## config.mk

```make
export PLATFORM = asap7
export DESIGN_NAME = isp8_pc_stack
export DESIGN_NICKNAME = d
export VERILOG_FILES = /design/src/rtl/isp8_pc_stack.sv
export SDC_FILE = /design/constraint.sdc
export NUM_CORES = 1
export LEC_CHECK = 0
export BUFFER_PORTS_ARGS = -buffer_cell BUFx3_ASAP7_75t_R
export CORE_MARGIN = 1.5
export CORE_UTILIZATION = 50
export CORNER = TC
export DETAILED_ROUTE_END_ITERATION = 12
export PLACE_DENSITY = 0.74
export SLEW_MARGIN = 30
export SYNTH_ARGS = -nofsm -noshare
export SYNTH_HDL_FRONTEND = slang
export SYNTH_SLANG_ARGS = --single-unit
```

## constraint.sdc

```tcl
# times in ps, capacitances in fF
create_clock -name clk -period 390 [get_ports clk]
set_input_delay 58.5 -clock clk [delete_from_list [all_inputs] [get_ports clk]]
set_output_delay 58.5 -clock clk [all_outputs]
set_load 10 [all_outputs]
```

## src/rtl/isp8_pc_stack.sv

```systemverilog
// isp8 program counter and call/return stack: selects the next PROM fetch address from
// decoded branch/call/return strobes and saves/restores Z/C across interrupts.
module isp8_pc_stack #(
  parameter int unsigned       PROM_AW     = 10,
  parameter int unsigned       STACK_DEPTH = 16,
  parameter logic [PROM_AW-1:0] INT_VECTOR = '0
) (
  input  logic               clk,
  input  logic               rst,
  input  logic               ce,
  input  logic               bz,
  input  logic               bnz,
  input  logic               bc,
  input  logic               bnc,
  input  logic               b,
  input  logic               callz,
  input  logic               callnz,
  input  logic               callc,
  input  logic               callnc,
  input  logic               call,
  input  logic               ret,
  input  logic               iret,
  input  logic [PROM_AW-1:0] addr_jmp,
  input  logic               flag_z,
  input  logic               flag_c,
  input  logic               intr_req,
  output logic [PROM_AW-1:0] prom_addr,
  output logic               flag_rst_v,
  output logic               flag_rst_z,
  output logic               flag_rst_c,
  output logic               stack_ovf,
  output logic               stack_unf
);

  localparam int unsigned SpW  = $clog2(STACK_DEPTH);
  localparam int unsigned CntW = $clog2(STACK_DEPTH + 1);
  localparam int unsigned EntW = PROM_AW + 2;

  // Entry layout: {z, c, return address}
  logic [EntW-1:0]    stack_mem [STACK_DEPTH];

  logic [PROM_AW-1:0] pc_q, pc_d;
  logic [SpW-1:0]     sp_q, sp_d, sp_top;
  logic [CntW-1:0]    cnt_q, cnt_d;
  logic               rst_v_q, rst_v_d;
  logic               rst_z_q, rst_z_d;
  logic               rst_c_q, rst_c_d;
  logic               ovf_q, ovf_d;
  logic               unf_q, unf_d;

  logic [PROM_AW-1:0] seq_addr;
  logic [PROM_AW-1:0] tgt_addr;
  logic [EntW-1:0]    top_entry;
  logic               br_taken;
  logic               call_taken;
  logic               push;
  logic               pop;

  assign seq_addr  = pc_q + PROM_AW'(1);
  assign tgt_addr  = pc_q + addr_jmp;
  assign sp_top    = sp_q - SpW'(1);
  assign top_entry = stack_mem[sp_top];

  assign br_taken   = b | (bz & flag_z) | (bnz & ~flag_z) | (bc & flag_c) | (bnc & ~flag_c);
  assign call_taken = call | (callz & flag_z) | (callnz & ~flag_z) |
                      (callc & flag_c) | (callnc & ~flag_c);

  always_comb begin
    pc_d    = pc_q;
    sp_d    = sp_q;
    cnt_d   = cnt_q;
    rst_v_d = 1'b0;
    rst_z_d = rst_z_q;
    rst_c_d = rst_c_q;
    ovf_d   = ovf_q;
    unf_d   = unf_q;
    push    = 1'b0;
    pop     = 1'b0;

    if (ce) begin
      pc_d = seq_addr;
      if (intr_req) begin
        push = 1'b1;
        pc_d = INT_VECTOR;
      end else if (ret || iret) begin
        pop  = 1'b1;
        pc_d = top_entry[PROM_AW-1:0];
        if (iret) begin
          rst_v_d = 1'b1;
          rst_z_d = top_entry[PROM_AW+1];
          rst_c_d = top_entry[PROM_AW];
        end
      end else if (call_taken) begin
        push = 1'b1;
        pc_d = tgt_addr;
      end else if (br_taken) begin
        pc_d = tgt_addr;
      end

      // Full push overwrites the oldest slot; empty pop still moves sp.
      if (push) begin
        sp_d = sp_q + SpW'(1);
        if (cnt_q == CntW'(STACK_DEPTH)) ovf_d = 1'b1;
        else                             cnt_d = cnt_q + CntW'(1);
      end
      if (pop) begin
        sp_d = sp_top;
        if (cnt_q == '0) unf_d = 1'b1;
        else             cnt_d = cnt_q - CntW'(1);
      end
    end
  end

  always_ff @(posedge clk) begin
    if (rst) begin
      pc_q    <= '0;
      sp_q    <= '0;
      cnt_q   <= '0;
      rst_v_q <= 1'b0;
      rst_z_q <= 1'b0;
      rst_c_q <= 1'b0;
      ovf_q   <= 1'b0;
      unf_q   <= 1'b0;
    end else begin
      pc_q    <= pc_d;
      sp_q    <= sp_d;
      cnt_q   <= cnt_d;
      rst_v_q <= rst_v_d;
      rst_z_q <= rst_z_d;
      rst_c_q <= rst_c_d;
      ovf_q   <= ovf_d;
      unf_q   <= unf_d;
    end
  end

  always_ff @(posedge clk) begin
    if (push && !rst) stack_mem[sp_q] <= {flag_z, flag_c, seq_addr};
  end

  assign prom_addr  = pc_q;
  assign flag_rst_v = rst_v_q;
  assign flag_rst_z = rst_z_q;
  assign flag_rst_c = rst_c_q;
  assign stack_ovf  = ovf_q;
  assign stack_unf  = unf_q;

endmodule

```

# Word level (Yosys, flattened, before mapping)
# Memory sizes are Yosys's and may differ from the RTL's.
# Cells that the tools add are included.
[op_classes] n_bitwise=21 reduce_logical=10 mux=21 n_eq_ne=1 addsub=6
[op_table] op="two-way mux 10 bit" n=4
[op_table] op="two-way mux 5 bit" n=4
[op_table] op="two-way mux 1 bit" n=11
[op_table] op="adder 10 x 1 -> 10 bit (second input constant)" n=1
[op_table] op="adder 10 bit" n=1
[op_table] op="AND 1 bit" n=8
[op_table] op="two-way mux 4 bit" n=2
[op_table] op="bitwise OR 1 bit" n=8
[op_table] op="AND reduction 3 bit" n=2
[op_table] op="adder 5 x 1 -> 5 bit (second input constant)" n=1
[op_table] op="== test 5 bit (second input constant)" n=1
[op_table] op="zero test 5 bit" n=1
[op_table] op="NOT 1 bit" n=5
[op_table] op="subtractor 5 x 1 -> 5 bit (second input constant)" n=1
[op_table] op="adder 4 x 1 -> 4 bit (second input constant)" n=1
[op_table] op="AND reduction 4 bit" n=1
[op_table] op="OR reduction 4 bit" n=1
[op_table] op="subtractor 4 x 1 -> 4 bit (second input constant)" n=1
[op_table] op="AND reduction 2 bit" n=1
[op_table] op="nonzero test 2 bit" n=1
[op_table] op="logical AND 1 bit" n=1
[op_table] op="zero test 1 bit" n=1
[op_table] op="logical OR 1 bit" n=1
[totals] input_bits=28 ram_bits=192 reg_bits=24 mem_count=1
[memory_table] name="stack_mem" depth=16 width=12 read_ports=1 rd_ports_with_merged_regs=0 wr=1 line_no="40" text="logic [EntW-1:0] stack_mem [STACK_DEPTH];"

# Logic depth before layout (Yosys ltp)
[logic_depth] ltp_word=13 mapped_depth=10

# Worst setup path before layout
# Ideal clock, no wire load.
[synth_timing] path_kind="reg-to-reg" start="reg pc_q[0], in the netlist prom_addr[0]" end="reg pc_q[8], in the netlist prom_addr[8]" stages_incl_launch_ff=11 t_arrival_ps=371.7 slack_ps=-1.1 n_path_buf=1 setup_ps=19.4 synth_period_minus_slack_ps=391.1 cell_sequence="DFFHQNx1 > BUFx3 > INVx1 > AND2x2 > FAx1 > OA22x2 > AO21x1 > OA211x2 > XOR2x2 > AO21x1 > AO21x1"
[synth_between] elab_chain_len=5 word_cells_on_any_way=6 cone_classes="2 x add/sub; 4 x mux"
[synth_lines] item="start, declared" line_no="42" text="logic [PROM_AW-1:0] pc_q, pc_d;"
[synth_lines] item="start signal, assigned" line_no="125" text="pc_q <= pc_d;"
[synth_lines] item="adder 10 x 1 -> 10 bit / adder 10 bit (equally long branches)" line_no="59, 60"
[synth_lines] item="two-way mux 10 bit" line_no="96" text="end else if (br_taken) begin"
[synth_lines] item="two-way mux 10 bit (*)" line_no="93" text="end else if (call_taken) begin"
[synth_lines] item="two-way mux 10 bit (*)" line_no="85" text="end else if (ret || iret) begin"
[synth_lines] item="two-way mux 10 bit (*)" line_no="82" text="if (intr_req) begin"
# Mark *: on every way between the ends. The rest lies on a longest branch, timed or not.
# A chain may end at the register's enable or synchronous reset.

# Worst setup path after layout
[layout_timing] start="reg sp_q[0]" end="reg pc_q[3], in the netlist prom_addr[3]"
[layout_between] elab_chain_len=4
[layout_lines] item="start, declared" line_no="43" text="logic [SpW-1:0] sp_q, sp_d, sp_top;"
[layout_lines] item="start signal, assigned" line_no="126" text="sp_q <= sp_d;"
[layout_lines] item="subtractor 4 x 1 -> 4 bit" line_no="61" text="assign sp_top = sp_q - SpW'(1);"
[layout_lines] item="memory (16 x 12 bit)"
[layout_lines] item="two-way mux 10 bit" line_no="85"
[layout_lines] item="two-way mux 10 bit" line_no="82"
# No other way between the ends.

==> results.toml <==
[status]
status = "finished clean"

[routing]
drc = 0
wl_per_cell_um = 2.281
final_antenna_net_count = 0
dr.first_iter.drc_count = 231
vias_per_cell = 7.728
wl_um = 3394
vias = 11500
firstDrtPassIters = 4

[floorplan]
row_count = 66
die_w_um = 21.11
die_h_um = 21.11
core-area_sq_um = 322.4
dieArea_sq_um = 445.5
boundaryPins = 43
initial_core_util_pct = 50.85

[global_routing]
grt_overflow_total = 0
track_usage_pct = 8.886
grt_pass1_wl_um = 5290
grt_pass1_vias = 10140
grt_start_max_net_pins = 70

[timing]
whs_ps = 5.830
timing.fmax_ghz = 2.709
tns_ps = 0
worst_pin_slew_ps = 118.7
finalHoldViolations = 0
finalCritPeriodShare_pct = 94.64
skew_ps = 7.716
setup_viol = 0
grt_setup_unrepaired = "false"
slew_headroom_pct = 62.91
finalWorstPathRequiredPeriod_ps = 369.1
drv_slew = 0

[worst_setup_path]
path_delay_family = "simple AND/OR/NAND/NOR gates"
cp-end-kind = "flip-flop"
worst_ep_arrival_time_ps = 461
critPathMaxFanout = 50
cp_slowest_cell = "DFFHQNx1"
start_kind = "flip-flop"
max_stage_delay_ps = 64
crit_chain = "BUFx10, AND3x1, XNOR2x2, AND2x2, AO33x2, OR3x1, OA211x2"
worstPathRequired_ps = 482
criticalPathCategory = "reg -> reg"
reg2reg_slack_ps = 21
path_buf_inv = 1

[cts]
clk_latency_ps = 98
ctsHoldBuffers = 3
clk_pin_slew_worst_paths_ps = 15
root_buffer = "BUFx4"
h-tree-depth = 1
cts_buffers = 26
clock-sinks = 216
cts_tree = "done"
postCtsSetupBuffers = 0
cts_buffer_depth = 3
postCtsResizedCells = 0

[placement]
gp_congestion = 0.5806
hpwl_um = 2315
port_buffers = 42
placedCellCount = 1439

[flow_run]
cap_viol_max_count = 0

[synthesis]
synth.yosys.warnings = 1
synth-seq-cells = 216
synth_cell_types = 41
syn_area_per_cell_sq_um = 0.1238
seq_area_frac_synth_pct = 38.42
syn_area_sq_um = 163.9
synth_nets = 1353
synthCells = 1324

[layout]
layout-drive-gt1-share_pct = 34.44
final_cells = 1488
syn2layout_area_growth_pct = 6.430
nFillCells = 1625
n_antenna_cell = 0
nets = 1367

[hold_path]
min_path_type = "in -> reg"

[power_and_ir_drop]
vdd.ir_drop.worst_uv = 3305
p_total_w = 0.002109
p_leak_nw = 158.7
power.density_nw_per_um2 = 12090
## sequential cells by signal (all words and copies together) (netlist names)
register	count
sp_q	4
stack_unf	1
flag_rst_v	1
stack_mem	192
flag_rst_c	1
cnt_q	5
prom_addr	10
flag_rst_z	1
stack_ovf	1
## tightest hold or removal path, stage by stage
cell    delay (ps)
BUFx2           15
BUFx3           21
AO21x1          22
## synthesized netlist by cell type
library cell | count | area share [%]
AO33x2 | 4 | 0.36
AND3x1 | 23 | 1.2
AO211x2 | 1 | 0.14
AOI21x1 | 7 | 0.50
NAND2x1 | 195 | 10
OA33x2 | 1 | 0.089
AO21x1 | 120 | 6.4
FAx1 | 1 | 0.12
NOR2x1 | 69 | 3.7
OA21x2 | 120 | 7.5
AND5x2 | 1 | 0.18
OA211x2 | 95 | 6.8
OR5x1 | 1 | 0.071
XNOR2x1 | 1 | 0.11
AOI211x1 | 3 | 0.32
OR2x2 | 12 | 0.64
AND4x1 | 9 | 0.56
NOR3x1 | 1 | 0.098
AND5x1 | 5 | 0.36
BUFx3 | 11 | 0.59
OAI21x1 | 6 | 0.43
OR3x1 | 54 | 2.9
DFFHQNx1 | 216 | 38
OA222x2 | 1 | 0.11
INVx1 | 135 | 3.6
XOR2x2 | 7 | 0.68
AO221x1 | 4 | 0.36
OA22x2 | 1 | 0.089
OA31x2 | 3 | 0.40
MAJx2 | 3 | 0.24
AOI22x1 | 1 | 0.089
XNOR2x2 | 23 | 2.3
OR4x1 | 18 | 1.1
AO22x1 | 6 | 0.48
AND2x2 | 54 | 2.9
OA221x2 | 1 | 0.14
AO32x1 | 6 | 0.43
OAI22x1 | 10 | 0.89
BUFx6f | 5 | 0.44
INVx2 | 1 | 0.036
BUFx2 | 89 | 4.0
## cells in the final DEF, fill, tap and decap left out, types with 9 or more instances in the layout
cell type / netlist / routed
AND4x1: 9 / 9
BUFx8: 0 / 24
INVx1: 135 / 134
BUFx2: 89 / 14
DFFHQNx1: 216 / 215
OR2x2: 12 / 12
BUFx3: 11 / 80
NAND2x1: 195 / 195
XNOR2x2: 23 / 23
OR3x1: 54 / 54
OA21x2: 120 / 120
OA211x2: 95 / 95
OAI22x1: 10 / 10
NOR2x1: 69 / 69
OR4x1: 18 / 18
AND3x1: 23 / 23
AND2x2: 54 / 54
AO21x1: 120 / 120
## final cells by class
class / instances / area [sq um] / share of cell area (%)
tap: 132 / 3.849 / 2.206
inverter: 136 / 5.978 / 3.426
timing repair buffer: 91 / 8.500 / 4.872
multi-input combinational: 867 / 86.81 / 49.75
clock buffer: 46 / 6.328 / 3.627
sequential: 216 / 63.01 / 36.12
## worst paths after layout
check | cells past startpoint | endpoint | from
worst max-delay path | 7 | prom_addr[3] | sp_q[0]
worst min-delay path | 3 | stack_mem[11][11] | flag_z
worst max register to register | 7 | prom_addr[3] | sp_q[0]
worst min register to register | 2 | stack_ovf | stack_ovf
## cell families (layout without fill, tap and decap cells)
group                      count (synthesis)  in the layout  synth area share (%)
AOI/OAI and AO/OA                        390            390                 25.44
buffers and inverters                    241            273                 8.627
xor gates and xnor gates                  31             31                 3.042
adders and majority gates                  4              4                0.3646
DFF                                      216            216                 38.42
and+or+nand+nor                          442            442                 24.10
## per-layer routing
metal	track usage (%)	wire [um]
M4	1.805	343
M6	0	0
M2	22.32	1381
M5	1.376	57
M7	0	0
M3	17.57	1612
## stage by stage
stage	instance area [sq um]	setup WS, ps	utilization (%)
floorplan	164.0	13.90	-
global placement	167.9	25.31	52.09
detailed placement	167.9	24.58	52.09
CTS	174.5	22.03	54.12
global route	174.5	11.06	54.12
finish	174.5	20.90	54.12
## power by group
part / switching (W) / total [W] / internal, W
logic: 0.000287 / 0.000622 / 0.000335
registers: 0.0000928 / 0.000967 / 0.000874
clock network: 0.000229 / 0.000520 / 0.000291
Power figures use the tool's default switching activity.
